[src/rtl/hazard_pkg.sv]
// -----------------------------------------------------------------------------
// hazard_pkg
//   Shared constants, types and small helpers for the hazard/forwarding
//   controller of the 5-stage MIPS core.
//
//   Contents:
//     FWD_REG / FWD_MEM / FWD_WB : EX operand-mux select encodings
//     mdu_state_e               : MDU busy-timer FSM states
//     REG_ZERO                  : architectural register $0 (never forwarded)
//     reg_hit()                 : destination/source compare with $0 masking
//     fwd_select()              : priority encoder for one operand select
// -----------------------------------------------------------------------------
package hazard_pkg;

   // Operand select encodings. 2'b11 is never produced.
   localparam logic [1:0] FWD_REG = 2'b00;  // register file value
   localparam logic [1:0] FWD_MEM = 2'b01;  // ALU result now held in MEM
   localparam logic [1:0] FWD_WB  = 2'b10;  // write-back data now in WB

   localparam logic [4:0] REG_ZERO = 5'd0;

   typedef enum logic {
      MDU_IDLE = 1'b0,
      MDU_BUSY = 1'b1
   } mdu_state_e;

   // A producer matches a consumer only if it really writes, targets the same
   // register, and that register is not $0 (writes to $0 are discarded).
   function automatic logic reg_hit(input logic       we,
                                    input logic [4:0] dst,
                                    input logic [4:0] src);
      return we && (dst == src) && (dst != REG_ZERO);
   endfunction

   // The younger producer (EX) wins over the older one (MEM). A load in EX
   // cannot supply data from its ALU result, so it never selects FWD_MEM.
   function automatic logic [1:0] fwd_select(input logic ex_hit,
                                             input logic ex_load,
                                             input logic mem_hit);
      logic [1:0] sel;
      sel = FWD_REG;
      if (ex_hit && !ex_load) begin
         sel = FWD_MEM;
      end else if (mem_hit) begin
         sel = FWD_WB;
      end
      return sel;
   endfunction

endpackage : hazard_pkg

[src/rtl/mdu_busy_timer.sv]
// -----------------------------------------------------------------------------
// mdu_busy_timer
//   Tracks the latency of the multi-cycle multiply/divide unit. A start pulse
//   in IDLE moves the FSM to BUSY and loads MDU_LAT-1 into the down-counter;
//   BUSY lasts exactly MDU_LAT cycles (counter values MDU_LAT-1 .. 0) and the
//   FSM returns to IDLE on the edge that sees the counter at 0.
//
//   Parameters:
//     MDU_LAT : cycles from MDU start to HI/LO valid (must be >= 2)
//   Ports:
//     clk   in  : clock, rising edge
//     rst_n in  : synchronous active-low reset
//     start in  : MDU operation accepted this cycle (ignored while BUSY)
//     busy  out : MDU result not yet valid (FSM state == BUSY)
// -----------------------------------------------------------------------------
module mdu_busy_timer
   import hazard_pkg::*;
#(
   parameter int MDU_LAT = 32
) (
   input  logic clk,
   input  logic rst_n,
   input  logic start,
   output logic busy
);

   localparam int CW = (MDU_LAT > 2) ? $clog2(MDU_LAT) : 1;
   localparam logic [CW-1:0] CNT_LOAD = CW'(MDU_LAT - 1);
   localparam logic [CW-1:0] CNT_ONE  = CW'(1);

   mdu_state_e    state_d, state_q;
   logic [CW-1:0] cnt_d, cnt_q;

   always_comb begin
      state_d = state_q;
      cnt_d   = cnt_q;
      unique case (state_q)
         MDU_IDLE: begin
            if (start) begin
               state_d = MDU_BUSY;
               cnt_d   = CNT_LOAD;
            end
         end
         MDU_BUSY: begin
            // The cycle with counter 0 is still busy; HI/LO becomes valid
            // in the following (IDLE) cycle.
            if (cnt_q == '0) begin
               state_d = MDU_IDLE;
            end else begin
               cnt_d = cnt_q - CNT_ONE;
            end
         end
         default: begin
            state_d = MDU_IDLE;
            cnt_d   = '0;
         end
      endcase
   end

   always_ff @(posedge clk) begin
      if (!rst_n) begin
         state_q <= MDU_IDLE;
         cnt_q   <= '0;
      end else begin
         state_q <= state_d;
         cnt_q   <= cnt_d;
      end
   end

   assign busy = (state_q == MDU_BUSY);

endmodule : mdu_busy_timer

[src/rtl/hazard_fwd_ctrl.sv]
// -----------------------------------------------------------------------------
// hazard_fwd_ctrl
//   Hazard detection and forwarding control for the 5-stage MIPS pipeline.
//   Compares the ID source registers with the EX/MEM/WB destinations and
//   produces:
//     - registered EX operand selects (valid during the instruction's EX cycle)
//     - a registered MEM store-data select
//     - combinational WB->ID register-file bypass flags
//     - combinational load-use / MDU stall and EX flush
//   The MDU latency is tracked by the mdu_busy_timer sub-module.
//
//   Optional build macro: HAZARD_STALL_CNT_EN adds a 32-bit free-running
//   stall_cnt output counting cycles with stall_id = 1.
//
//   Stall handshake: when stall_id is 1 the ID instruction does not advance
//   (PC and IF/ID hold, ID/EX receives a bubble); an instruction advances from
//   ID to EX only on an edge where stall_id is 0.
//
//   Ports:
//     clk, rst_n                      : clock, synchronous active-low reset
//     id_*                            : ID-stage instruction decode info
//     ex_wbadd/ex_regwrite/ex_memread : EX destination, write enable, load
//     ex_rt/ex_is_store               : EX store-data register and store flag
//     mem_wbadd/mem_regwrite          : MEM destination and write enable
//     wb_wbadd/wb_regwrite            : WB destination and write enable
//     fwd_a_sel/fwd_b_sel             : registered EX rs/rt operand selects
//     mem_rt_fwd                      : registered MEM store-data select
//     id_byp_rs/id_byp_rt             : WB->ID bypass flags
//     stall_if/stall_id/flush_ex      : hazard stall and bubble insertion
//     mdu_busy                        : MDU result not yet valid
//     stall_cnt (optional)            : stall cycle counter
// -----------------------------------------------------------------------------
module hazard_fwd_ctrl
   import hazard_pkg::*;
#(
   parameter int MDU_LAT = 32
) (
   input  logic       clk,
   input  logic       rst_n,
   input  logic       id_valid,
   input  logic [4:0] id_rs,
   input  logic [4:0] id_rt,
   input  logic       id_uses_rs,
   input  logic       id_uses_rt,
   input  logic       id_is_store,
   input  logic       id_mdu_start,
   input  logic       id_reads_hilo,
   input  logic [4:0] ex_wbadd,
   input  logic       ex_regwrite,
   input  logic       ex_memread,
   input  logic [4:0] ex_rt,
   input  logic       ex_is_store,
   input  logic [4:0] mem_wbadd,
   input  logic       mem_regwrite,
   input  logic [4:0] wb_wbadd,
   input  logic       wb_regwrite,
   output logic [1:0] fwd_a_sel,
   output logic [1:0] fwd_b_sel,
   output logic       mem_rt_fwd,
   output logic       id_byp_rs,
   output logic       id_byp_rt,
   output logic       stall_if,
   output logic       stall_id,
   output logic       flush_ex,
   output logic       mdu_busy
`ifdef HAZARD_STALL_CNT_EN
   ,
   output logic [31:0] stall_cnt
`endif
);

   logic       rs_ex_hit, rt_ex_hit;
   logic       rs_mem_hit, rt_mem_hit;
   logic       rs_ld_match, rt_ld_match;
   logic       ld_haz, mdu_haz, stall;
   logic       mdu_accept;
   logic       mdu_busy_w;

   logic [1:0] fwd_a_d, fwd_a_q;
   logic [1:0] fwd_b_d, fwd_b_q;
   logic       mem_rt_fwd_d, mem_rt_fwd_q;

   // ---------------------------------------------------------------------
   // Register compares
   // ---------------------------------------------------------------------
   assign rs_ex_hit  = reg_hit(ex_regwrite,  ex_wbadd,  id_rs);
   assign rt_ex_hit  = reg_hit(ex_regwrite,  ex_wbadd,  id_rt);
   assign rs_mem_hit = reg_hit(mem_regwrite, mem_wbadd, id_rs);
   assign rt_mem_hit = reg_hit(mem_regwrite, mem_wbadd, id_rt);

   // WB writes the register file in the first half of the cycle in spirit;
   // this bypass lets ID read the value being written this cycle.
   assign id_byp_rs = reg_hit(wb_regwrite, wb_wbadd, id_rs);
   assign id_byp_rt = reg_hit(wb_regwrite, wb_wbadd, id_rt);

   // ---------------------------------------------------------------------
   // Hazards
   // ---------------------------------------------------------------------
   // A load in EX has no data until the end of MEM, so a dependent EX use
   // must wait one cycle. A store that needs the loaded value only as store
   // data can proceed: the value is forwarded into MEM via mem_rt_fwd.
   assign rs_ld_match = id_uses_rs && (id_rs == ex_wbadd);
   assign rt_ld_match = id_uses_rt && (id_rt == ex_wbadd) && !id_is_store;

   assign ld_haz = id_valid && ex_memread && (ex_wbadd != REG_ZERO) &&
                   (rs_ld_match || rt_ld_match);

   // HI/LO readers and a second MDU op wait until the MDU has finished.
   assign mdu_haz = id_valid && mdu_busy_w && (id_reads_hilo || id_mdu_start);

   assign stall    = ld_haz || mdu_haz;
   assign stall_if = stall;
   assign stall_id = stall;
   assign flush_ex = stall;

   // An MDU op is launched only when it actually leaves ID.
   assign mdu_accept = id_mdu_start && id_valid && !stall;

   mdu_busy_timer #(
      .MDU_LAT (MDU_LAT)
   ) u_mdu_busy_timer (
      .clk   (clk),
      .rst_n (rst_n),
      .start (mdu_accept),
      .busy  (mdu_busy_w)
   );

   assign mdu_busy = mdu_busy_w;

   // ---------------------------------------------------------------------
   // Forwarding selects
   // ---------------------------------------------------------------------
   // On a stall edge a bubble enters EX, so the selects are forced to the
   // register file; the stalled instruction recomputes them next cycle.
   always_comb begin
      fwd_a_d = FWD_REG;
      fwd_b_d = FWD_REG;
      if (!stall) begin
         fwd_a_d = fwd_select(rs_ex_hit, ex_memread, rs_mem_hit);
         fwd_b_d = fwd_select(rt_ex_hit, ex_memread, rt_mem_hit);
      end
   end

   // The store now in EX reaches MEM next cycle while its producer (in MEM
   // now) reaches WB, so store data is taken from the WB write data.
   assign mem_rt_fwd_d = ex_is_store && reg_hit(mem_regwrite, mem_wbadd, ex_rt);

   always_ff @(posedge clk) begin
      if (!rst_n) begin
         fwd_a_q      <= FWD_REG;
         fwd_b_q      <= FWD_REG;
         mem_rt_fwd_q <= 1'b0;
      end else begin
         fwd_a_q      <= fwd_a_d;
         fwd_b_q      <= fwd_b_d;
         mem_rt_fwd_q <= mem_rt_fwd_d;
      end
   end

   assign fwd_a_sel  = fwd_a_q;
   assign fwd_b_sel  = fwd_b_q;
   assign mem_rt_fwd = mem_rt_fwd_q;

   // ---------------------------------------------------------------------
   // Optional stall statistics
   // ---------------------------------------------------------------------
`ifdef HAZARD_STALL_CNT_EN
   logic [31:0] stall_cnt_d, stall_cnt_q;

   // Wraps naturally modulo 2^32.
   assign stall_cnt_d = stall ? (stall_cnt_q + 32'd1) : stall_cnt_q;

   always_ff @(posedge clk) begin
      if (!rst_n) begin
         stall_cnt_q <= 32'd0;
      end else begin
         stall_cnt_q <= stall_cnt_d;
      end
   end

   assign stall_cnt = stall_cnt_q;
`endif

endmodule : hazard_fwd_ctrl

[config.mk]
export PLATFORM = asap7
export DESIGN_NAME = hazard_fwd_ctrl
export DESIGN_NICKNAME = d
export VERILOG_FILES = /design/src/rtl/hazard_pkg.sv /design/src/rtl/mdu_busy_timer.sv /design/src/rtl/hazard_fwd_ctrl.sv
export SDC_FILE = /design/constraint.sdc
export NUM_CORES = 1
export LEC_CHECK = 0
export ABC_AREA = 1
export BUFFER_PORTS_ARGS = -buffer_cell BUFx4_ASAP7_75t_R
export CAP_MARGIN = 20
export CORE_MARGIN = 1
export CORE_UTILIZATION = 53
export CORNER = TC
export CTS_CLUSTER_SIZE = 10
export DETAILED_ROUTE_END_ITERATION = 7
export GPL_ROUTABILITY_DRIVEN = 1
export GPL_TIMING_DRIVEN = 0
export PLACE_DENSITY_LB_ADDON = 0.15
export SETUP_SLACK_MARGIN = 30.0
export SKIP_CTS_REPAIR_TIMING = 1
export SLEW_MARGIN = 5
export SYNTH_ARGS = -nofsm -noshare
export SYNTH_HDL_FRONTEND = slang
export SYNTH_SLANG_ARGS = --single-unit
[constraint.sdc]
# times in ps, capacitances in fF
create_clock -name clk -period 420 [get_ports clk]
set_input_delay 84 -clock clk [delete_from_list [all_inputs] [get_ports clk]]
set_output_delay 84 -clock clk [all_outputs]
set_load 1 [all_outputs]
* Word level (Yosys, flattened, before mapping)
Index checks and enable logic that the tools add are counted.
** Cells by class
- Add/sub/neg operators :: 1
- Multiplexer cells :: 10
- Reductions and logical operators :: 41
- Bitwise logic cells :: 2
- Equality and inequality tests :: 11
** Operator list (number)
- 5-bit == test :: 9
- 1-bit logical AND :: 27
- 5-bit nonzero test :: 3
- 5-bit 2-to-1 mux :: 2
- 5-bit case mux with 2 select lines :: 1
- 3-bit OR reduction :: 2
- 5-bit zero test :: 1
- 5-bit by 1-bit subtractor with 5-bit output, second input constant :: 1
- 1-bit 2-to-1 mux :: 4
- 2-bit 2-to-1 mux :: 2
- 2-bit inequality test, second input constant :: 2
- 1-bit zero test :: 3
- 1-bit logical OR :: 3
- 1-bit NOT :: 2
- 1-bit case mux with 2 select lines :: 1
- 2-bit AND reduction :: 1
- 2-bit OR reduction :: 1
** Storage, ports and cells
- Bits in registers :: 11
- Bits of input ports :: 43
- Output and inout bits :: 11

* Logic depth before layout (Yosys ltp)
Gate-level depths: netlist of run 1.
- Word-level depth :: 10
- Mapped depth :: 7
- Depth with buffers taken out :: 7

* Cells and area by module
Synthesis of run 1 repeated with hierarchy kept, for this count alone.
** Second synthesis, totals
- Cell total of the unflattened synthesis :: 126
- Area, all modules :: 17.365 um^2
** By module, submodules not included
- hazard_fwd_ctrl :: instances 1, cells an instance 93, area an instance 12.860 um^2, seq. area each 1.458 um^2
- mdu_busy_timer :: instances 1, cells an instance 33, area an instance 4.505 um^2, seq. area each 1.750 um^2

* Worst setup path before layout of run 1
No wires, ideal clock.
- Kind :: input to output
- Start point :: input id_rs[2]
- End point :: output stall_id
- Stages on the path :: 7
- Arrival time :: 236.7 ps
- Setup slack :: 99.3 ps
- Data required time :: 336.0 ps
- Cells stage by stage :: XOR2x2 NOR3x2 NAND3x1 NAND2x1 AOI21x1 INVx1 BUFx2
** Between the ends
- Word-level cells in the longest chain between the ends :: 5
** RTL lines
- start: declaration :: RTL line hazard_fwd_ctrl.sv:41 : input logic [4:0] id_rs,
- 5-bit == test :: RTL line hazard_fwd_ctrl.sv:102 : assign rs_ld_match = id_uses_rs && (id_rs == ex_wbadd);
- 1-bit logical AND :: RTL line hazard_fwd_ctrl.sv:102
- 1-bit logical OR :: RTL line hazard_fwd_ctrl.sv:106 : (rs_ld_match || rt_ld_match);
- 1-bit logical AND :: RTL line hazard_fwd_ctrl.sv:105 : assign ld_haz = id_valid && ex_memread && (ex_wbadd != REG_ZERO) &&
- 1-bit logical OR :: RTL line hazard_fwd_ctrl.sv:111 : assign stall = ld_haz || mdu_haz;
- end: declaration :: RTL line hazard_fwd_ctrl.sv:63 : output logic stall_id,
Every way passes these cells.

* Worst setup path in the final report of run 1
Ends and elaborated chain as after synthesis.

==> impl_metrics.tcl, run 1 <==
set metrics [dict create \
    outcome "complete, no violations" \
    synth_area_leaders "DFFHQNx1 20%, XNOR2x2 20%, XOR2x2 16%" \
    grt_pass1_vias 1316 \
    clock_sinks 11 \
    start_util_pct 54.4 \
    setup_tns_ps 0 \
    ios 54 \
    drv_slew 0 \
    grt_max_degree 8 \
    cts_tree "done" \
    synth_cell_type_count 21 \
    cts_made_buffers 3 \
    p_leak_uw 0.0200 \
    hold-path-cell-count 1 \
    cp_max_fo 5 \
    area_delta_synth_final_pct 43.3 \
    clockRootBuffer "BUFx2" \
    n_antenna_cell 0 \
    core_area_um2 29.5 \
    first_iter_violations 5 \
    worstRegToRegCells 6 \
    synthCells 121 \
    synth_common_cells "20 x XNOR2x2, 16 x XOR2x2, 12 x INVx1, 11 x DFFHQNx1, 11 x NOR2x1" \
    period_share_pct 88.5 \
    arrival_ps 288 \
    top_layer "M5" \
    finClkSkew_ps 2.42 \
    max-cap-violations 0 \
    hold_end "u_mdu_busy_timer.cnt_q[3]$_SDFFE_PN0P_" \
    ys_seq_area_share_pct 20.0 \
    antenna_left 0 \
    end_kind "primary output" \
    synth_most_common_cell "XNOR2x2" \
    min_path_type "reg -> reg" \
    crit_required_ps 336 \
    grtUsageTotal_pct 7.41 \
    vias 1179 \
    wl_m4_um 31 \
    dp_hpwl_um 298 \
    worstSkewPairLatency_ps 40 \
    via_per_inst 5.38 \
    synth_warnings 1 \
    final_hold_viol_count 0 \
    final_nets 223 \
    max_freq_mhz 2690 \
    r2r_end "u_mdu_busy_timer.cnt_q[3]$_SDFFE_PN0P_" \
    regToRegSetupSlack_ps 171 \
    io_buffers 52 \
    final.fill_count 156 \
    drt-pass1-iter-count 2 \
    place.gp.congestion 0.523 \
    period_needed_ps 372 \
    clockBufferDepth 2 \
    synth_top_area_share_pct 20.0 \
    synth_top_area_cell "DFFHQNx1" \
    grt_remaining_overflow 0 \
    drive_gt1_share_pct 60.9 \
    htree_levels 1 \
    wl_m3_um 149 \
    peakVddDrop_mv 3.07 \
    wl_m2_um 100 \
    fp-row-count 20 \
    synth_ff_type "DFFHQNx1" \
    slew_headroom_pct 81.5 \
    die_w_um 7.50 \
    worst_slew_pin_slew_ps 59.3 \
    setup_viol 0 \
    synth.cell_area_um2 16.0 \
    critPathKind "in -> out" \
    grt_pass1_wl_um 540 \
    worstHoldStart "u_mdu_busy_timer.cnt_q[3]$_SDFFE_PN0P_" \
    dieArea_um2 56.2 \
    wl_per_cell_um 1.44 \
    syn_nets 164 \
    crit_path_start_kind "primary input" \
    die_h_um 7.50 \
    drt_wl_total_um 315 \
    async_flop_share_pct 0 \
    synth-seq-cells 11 \
    synth.avg_cell_area_um2 0.132 \
    power_density_nw_per_um2 4550 \
    drc_errors 0 \
    power.total_uw 104 \
    reg2reg_from "u_mdu_busy_timer.busy$_SDFF_PN0_" \
    rsz0062_at_grt "no" \
    clk_pin_slew_worst_paths_ps 21 \
]
-- logic make-up after synthesis --
kind of cell	synth area share [%]
simple gates	27.3
xor+xnor	36.0
compound gates	12.0
buf+inv	4.64
flops	20.0
-- sequential cells by signal, indices dropped and copies added (netlist names) --
register	count
u_mdu_busy_timer.cnt_q	5
u_mdu_busy_timer.busy	1
mem_rt_fwd	1
fwd_b_sel	2
fwd_a_sel	2
-- layer usage --
layer,vias to the layer above,global-route usage (%)
M5,0,5.33
M7,-,0
M4,30,3.55
M3,65,14.7
M6,0,0
M1,515,-
M2,569,12.9
-- power by group --
part / leakage (µW) / internal [µW] / switching (µW)
Clock: 0.000273 / 9.63 / 10.1
Combinational: 0.0172 / 30.2 / 18.4
Sequential: 0.00245 / 33.6 / 2.32
-- worst max-delay path by stage --
stage,start,to,slack (ps),cells after the start
final,id_rs[2],stall_id,48,9
after global routing,id_rs[4],stall_if,37,9
after CTS,id_rs[0],stall_id,34,9
after detailed placement,id_rs[0],stall_id,35,9
after global placement,id_rs[0],stall_id,40,9
after floorplan,id_rs[2],stall_id,99,7
-- layout by cell type (no fill, tap or decap), drive strengths merged --
master and instances:
NOR2 11, AND4 5, OR5 1, NOR3 2, OA21 4, BUF 61
XNOR2 20, AND5 1, DFFHQN 11, AO21 4, XOR2 16, OR4 5
AOI21 8, OA211 1, NAND2 6, NAND3 2, OAI21 1, AND2 3
INV 12, AND3 5
-- worst max-delay path, stage by stage --
cell and delay [ps]:
BUFx4 25, XOR2x2 38, NOR3x2 18, NAND3x1 17
NAND2x1 13, AOI21x1 24, INVx1 19, BUFx2 23
BUFx4 25
-- cell type report --
type                       count  area, µm²  share of cell area [%]
tap                           40       1.17                    5.08
inverter                      12      0.525                    2.29
timing repair buffer          54       5.48                    23.9
clock buffer                   4      0.292                    1.27
buffer                         3      0.219                   0.952
multi-input combinational     95       12.1                    52.6
sequential                    11       3.21                    14.0
-- per-stage QoR --
step / worst slack, ps / hold slack, ps / cells / area (µm²) / utilization [%]
detailed placement: 34.9 / 57.2 / 213 / 22.5 / 76.4
global placement: 39.6 / 56.1 / 213 / 22.5 / 76.4
global route: 37.1 / 60.0 / 219 / 23.0 / 78.0
CTS: 34.1 / 57.0 / 217 / 22.8 / 77.4
finish: 48.1 / 57.1 / 219 / 23.0 / 78.0
floorplan: 99.3 / 54.5 / 121 / 16.0 / -
Power figures use the tool's default switching activity.
==> run 2: changes to the inputs <==
--- a/config.mk
+++ b/config.mk
@@ -10,3 +10,2 @@
 export CAP_MARGIN = 20
-export CORE_MARGIN = 1
 export CORE_UTILIZATION = 53
@@ -18,2 +17,3 @@
 export PLACE_DENSITY_LB_ADDON = 0.15
+export RECOVER_POWER = 100
 export SETUP_SLACK_MARGIN = 30.0
==> constraint.sdc (replaced) <==
# times in ps, capacitances in fF
create_clock -name clk -period 420 [get_ports clk]
set_input_delay 21 -clock clk [delete_from_list [all_inputs] [get_ports clk]]
set_output_delay 21 -clock clk [all_outputs]
set_load 1 [all_outputs]
==> impl_metrics.tcl, run 2 (synthesis gave the netlist of run 1 again) <==
set metrics [dict create \
    clockRootBuffer "BUFx2" \
    dp_hpwl_um 298 \
    crit_path_start_kind "register" \
    worst_slew_pin_slew_ps 61.1 \
    setup_viol 0 \
    ios 54 \
    drive_gt1_share_pct 60.5 \
    core_area_um2 29.5 \
    outcome "complete, no violations" \
    clockBufferDepth 2 \
    finClkSkew_ps 2.46 \
    max_flop_register "u_mdu_busy_timer.cnt_q" \
    grtUsagem3_pct 14.7 \
    drt_wl_total_um 315 \
    die_w_um 7.50 \
    n_antenna_cell 0 \
    r2r_end "u_mdu_busy_timer.cnt_q[3]$_SDFFE_PN0P_" \
    peakVddDrop_mv 3.08 \
    critPathKind "reg -> out" \
    grt_remaining_overflow 0 \
    drt-pass1-iter-count 2 \
    first_iter_violations 5 \
    htree_levels 1 \
    setup_slack_ps 109 \
    drc_errors 0 \
    crit_required_ps 399 \
    busiest_layer "M3" \
    final_hold_viol_count 0 \
    antenna_left 0 \
    drv_slew 0 \
    period_share_pct 74.0 \
    worstRegToRegCells 5 \
    vias 1167 \
    worstSkewPairLatency_ps 40 \
    worstHoldStart "rst_n" \
    clk_pin_slew_worst_paths_ps 21 \
    start_util_pct 54.4 \
    power_density_nw_per_um2 4570 \
    hold_end "u_mdu_busy_timer.cnt_q[0]$_SDFFE_PN0P_" \
    grt.m4_usage_pct 3.55 \
    final_common_cell "BUFx4" \
    layout_common_cells "52 x BUFx4, 20 x XNOR2x2, 16 x XOR2x2" \
    io_buffers 52 \
    setup_tns_ps 0 \
    end_kind "primary output" \
    period_needed_ps 311 \
    p_leak_uw 0.0196 \
    clock_sinks 11 \
    cts_made_buffers 3 \
    grt.m2_usage_pct 12.9 \
    max-cap-violations 0 \
    grt_pass1_wl_um 540 \
    fin_area_um2 22.8 \
    wl_per_cell_um 1.45 \
    largest_reg_flops 5 \
    regToRegSetupSlack_ps 179 \
    place_area_um2 22.5 \
    final_nets 221 \
    place_ws_ps 155 \
    place.gp.congestion 0.523 \
    arrival_ps 290 \
    cp_max_fo 6 \
    via_per_inst 5.38 \
    min_path_type "in -> reg" \
    area_delta_synth_final_pct 42.2 \
    die_h_um 7.50 \
    fp-row-count 20 \
    dieArea_um2 56.2 \
    max_freq_mhz 3220 \
    grtUsageTotal_pct 7.41 \
    reg2reg_from "u_mdu_busy_timer.busy$_SDFF_PN0_" \
    slew_headroom_pct 80.9 \
    grt_max_degree 8 \
    hold-path-cell-count 3 \
    cts_tree "done" \
    grt_pass1_vias 1316 \
    rsz0062_at_grt "no" \
]
==> run 2: changes by cell type in the layout (fill, tap and decap cells not counted) <==
cell and delta:
BUFx3 -2
==> run 2: worst max-delay path: stages, from the launching register on <==
cell and delay (ps):
DFFHQNx1 74, INVx1 27, OA211x2 44, AOI21x1 33
INVx1 22, BUFx2 24, BUFx4 25
==> run 2: worst max path at each step <==
| stage | from | end | slack, ps | depth (start not counted) |
|---|---|---|---|---|
| final | u_mdu_busy_timer.busy$_SDFF_PN0_ | stall_id | 109 | 6 |
| after detailed placement | u_mdu_busy_timer.busy$_SDFF_PN0_ | stall_id | 155 | 6 |
| after global routing | u_mdu_busy_timer.busy$_SDFF_PN0_ | stall_if | 96 | 6 |
| after global placement | u_mdu_busy_timer.busy$_SDFF_PN0_ | stall_id | 161 | 6 |
| after floorplan | u_mdu_busy_timer.busy$_SDFF_PN0_ | stall_id | 192 | 5 |
| after CTS | u_mdu_busy_timer.busy$_SDFF_PN0_ | stall_id | 106 | 6 |
==> run 2: routing by layer <==
layer,routed length (µm),up-vias,share of wire (%)
M1,-,511,-
M2,100,561,32
M3,149,65,47
M4,31,30,9.8
M5,33,0,10
M6,0,0,0
M7,0,-,0
==> run 2: metrics by stage <==
step	power, µW	std cells	util, %	hold slack, ps
floorplan	67.9	121	-	36.7
global placement	84.7	213	76.4	51.5
detailed placement	85.6	213	76.4	52.5
CTS	105	217	77.4	5.62
global route	107	217	77.4	6.74
finish	104	217	77.4	5.81
==> run 2: layout make-up <==
class | count | area [µm²]
multi-input cells | 95 | 12.1
fillers | 158 | 6.66
repair buffers | 52 | 5.31
flip-flops and latches | 11 | 3.21
well taps | 40 | 1.17
inverters | 12 | 0.525
clock buffers | 4 | 0.292
plain buffers | 3 | 0.219
==> run 2: power breakdown <==
part,total (µW),switching (µW),internal [µW]
Clock,19.9,10.2,9.64
Combinational,48.3,18.3,29.9
Sequential,36.0,2.32,33.6
Total,104,30.9,73.2
==> run 3: changes to the inputs <==
- ABC_AREA: 1 -> 0
- CORE_UTILIZATION: 53 -> 49
- clock period: 420 -> 320 ps (I/O delays scaled with it)
==> impl_metrics.tcl, run 3 <==
set metrics [dict create \
    antenna_left 0 \
    cp-endpoint "stall_if" \
    arrival_ps 262 \
    ys_seq_area_share_pct 20.4 \
    max-cap-violations 0 \
    drv_slew 0 \
    die_w_um 7.66 \
    worstRegToRegCells 6 \
    critPathKind "reg -> out" \
    grt_pass1_vias 1335 \
    finClkSkew_ps 2.35 \
    setup_viol 0 \
    dp_hpwl_um 308 \
    crit_path_start_kind "register" \
    io_buffers 53 \
    start_util_pct 51.8 \
    cp_max_fo 9 \
    switchingPower_uw 42.5 \
    synth.cell_area_um2 15.7 \
    setup_tns_ps 0 \
    reg2reg_from "u_mdu_busy_timer.busy$_SDFF_PN0_" \
    synth-seq-cells 11 \
    cts_made_buffers 3 \
    clkPwrFrac_pct 17.9 \
    period_needed_ps 278 \
    clockRootBuffer "BUFx2" \
    synth_top_area_share_pct 34.7 \
    max_freq_mhz 3590 \
    r2r_end "fwd_a_sel[1]$_SDFF_PP0_" \
    synth_most_common_cell "XNOR2x2" \
    ios 54 \
    synth_top_area_cell "XNOR2x2" \
    grt_max_degree 10 \
    cts_tree "done" \
    n_antenna_cell 0 \
    wl_per_cell_um 1.56 \
    final_common_cell "BUFx4" \
    place_ws_ps 86.4 \
    drive_gt1_share_pct 67.8 \
    fp-row-count 20 \
    clk_pin_slew_worst_paths_ps 21 \
    drt_wl_total_um 333 \
    startpoint "u_mdu_busy_timer.busy$_SDFF_PN0_" \
    p_int_uw 103 \
    synth_ff_type "DFFHQNx1" \
    p_leak_uw 0.0200 \
    synth_area_leaders "XNOR2x2 35%, DFFHQNx1 20%, OA21x2 5.2%" \
    final_hold_viol_count 0 \
    seqPwrFrac_pct 34.0 \
    place.gp.congestion 0.505 \
    grt_remaining_overflow 0 \
    grt_pass1_wl_um 558 \
    wl_m4_um 37 \
    drt-pass1-iter-count 2 \
    synth.avg_cell_area_um2 0.134 \
    synthCells 117 \
    fin_util_pct 74.4 \
    core_area_um2 30.3 \
    synth_cell_type_count 26 \
    via_per_inst 5.96 \
    power.total_uw 145 \
    async_flop_share_pct 0 \
    drc_errors 0 \
    switching_share_pct 29.3 \
    synth_warnings 1 \
    pwr-share-comb_pct 48.1 \
    whs_ps 3.78 \
    largest_reg_flops 5 \
    max_flop_register "u_mdu_busy_timer.cnt_q" \
    crit_required_ps 304 \
    syn_nets 160 \
    end_kind "primary output" \
    worst_slew_pin_slew_ps 58.9 \
    first_iter_violations 13 \
    grtUsageTotal_pct 7.48 \
    area_delta_synth_final_pct 43.6 \
    die_h_um 7.66 \
    clock_sinks 11 \
    slew_headroom_pct 81.6 \
    rsz0062_at_grt "no" \
    outcome "complete, no violations" \
    final_nets 218 \
    clockBufferDepth 2 \
    period_share_pct 87.0 \
    htree_levels 1 \
    peakVddDrop_mv 5.27 \
    synth_common_cells "34 x XNOR2x2, 12 x INVx1, 11 x DFFHQNx1, 8 x OA21x2" \
    setup_slack_ps 41.5 \
    wl_m3_um 156 \
    regToRegSetupSlack_ps 79 \
    worstSkewPairLatency_ps 40 \
    vias 1275 \
    wl_m2_um 108 \
    dieArea_um2 58.7 \
    power_density_nw_per_um2 6430 \
    min_path_type "in -> reg" \
    layout_common_cells "53 x BUFx4, 34 x XNOR2x2, 12 x INVx1" \
]
-- run 3: changes by cell type in the layout (fill, tap and decap cells not counted), moves of 3 or more --
cell and change:
AOI21x1 -7, NOR2x1 -11, OR4x1 -3, OA211x2 +4, OR3x1 +3, XNOR2x2 +14
XOR2x2 -16, OA21x2 +4
-- run 3: cell type report --
cell class	instances	area [µm²]
buffer	3	0.219
tap	40	1.17
sequential	11	3.21
multi-input combinational	90	11.7
inverter	13	0.598
timing repair buffer	53	5.41
fill	170	7.76
clock buffer	4	0.292
-- run 3: critical path, stage by stage (launching register included) --
cell and delay [ps]:
DFFHQNx1 51, BUFx2 34, INVx3 18, OA211x2 39, INVx1 14, OAI21x1 16
BUFx2 22, BUFx4 25
-- run 3: power groups by stage --
stage | clock (µW) | sequential (µW) | combinational, µW
final | 26.0 | 49.4 | 69.8
after floorplan | 0 | 50.5 | 45.2
after detailed placement | 0 | 51.0 | 70.1
after CTS | 26.2 | 49.4 | 70.2
after global routing | 27.7 | 49.6 | 72.7
after global placement | 0 | 50.9 | 68.9
-- run 3: worst min path at each step --
stage | start | depth (start not counted) | end | slack [ps]
2_1_floorplan | rst_n | 1 | u_mdu_busy_timer.cnt_q[0]$_SDFFE_PN0P_ | 19
3_3_place_gp | ex_is_store | 2 | mem_rt_fwd$_SDFF_PN0_ | 49
3_5_place_dp | ex_is_store | 2 | mem_rt_fwd$_SDFF_PN0_ | 49
4_1_cts | ex_is_store | 2 | mem_rt_fwd$_SDFF_PN0_ | 3
5_1_grt | ex_is_store | 2 | mem_rt_fwd$_SDFF_PN0_ | 2
6_report | ex_is_store | 2 | mem_rt_fwd$_SDFF_PN0_ | 4
-- run 3: cell families after synthesis --
logic type,synth area share [%]
xor gates and xnor gates,35.8
and+or+nand+nor,24.4
AOI/OAI and AO/OA,14.1
buffers and inverters,5.29
DFF,20.4
-- run 3: layer usage --
metal | global-route usage (%) | up-vias | share of wire, %
M7 | 0 | - | 0
M4 | 3.18 | 33 | 11
M2 | 14.3 | 648 | 32
M5 | 5.05 | 0 | 9.6
M1 | - | 520 | -
M6 | 0 | 0 | 0
M3 | 14.4 | 74 | 47
-- run 3: metrics by stage --
| stage | area [µm²] | cells |
|---|---|---|
| final | 22.6 | 214 |
| after global routing | 22.6 | 214 |
| after CTS | 22.6 | 214 |
| after detailed placement | 22.3 | 210 |
| after global placement | 22.3 | 210 |
| after floorplan | 15.7 | 117 |
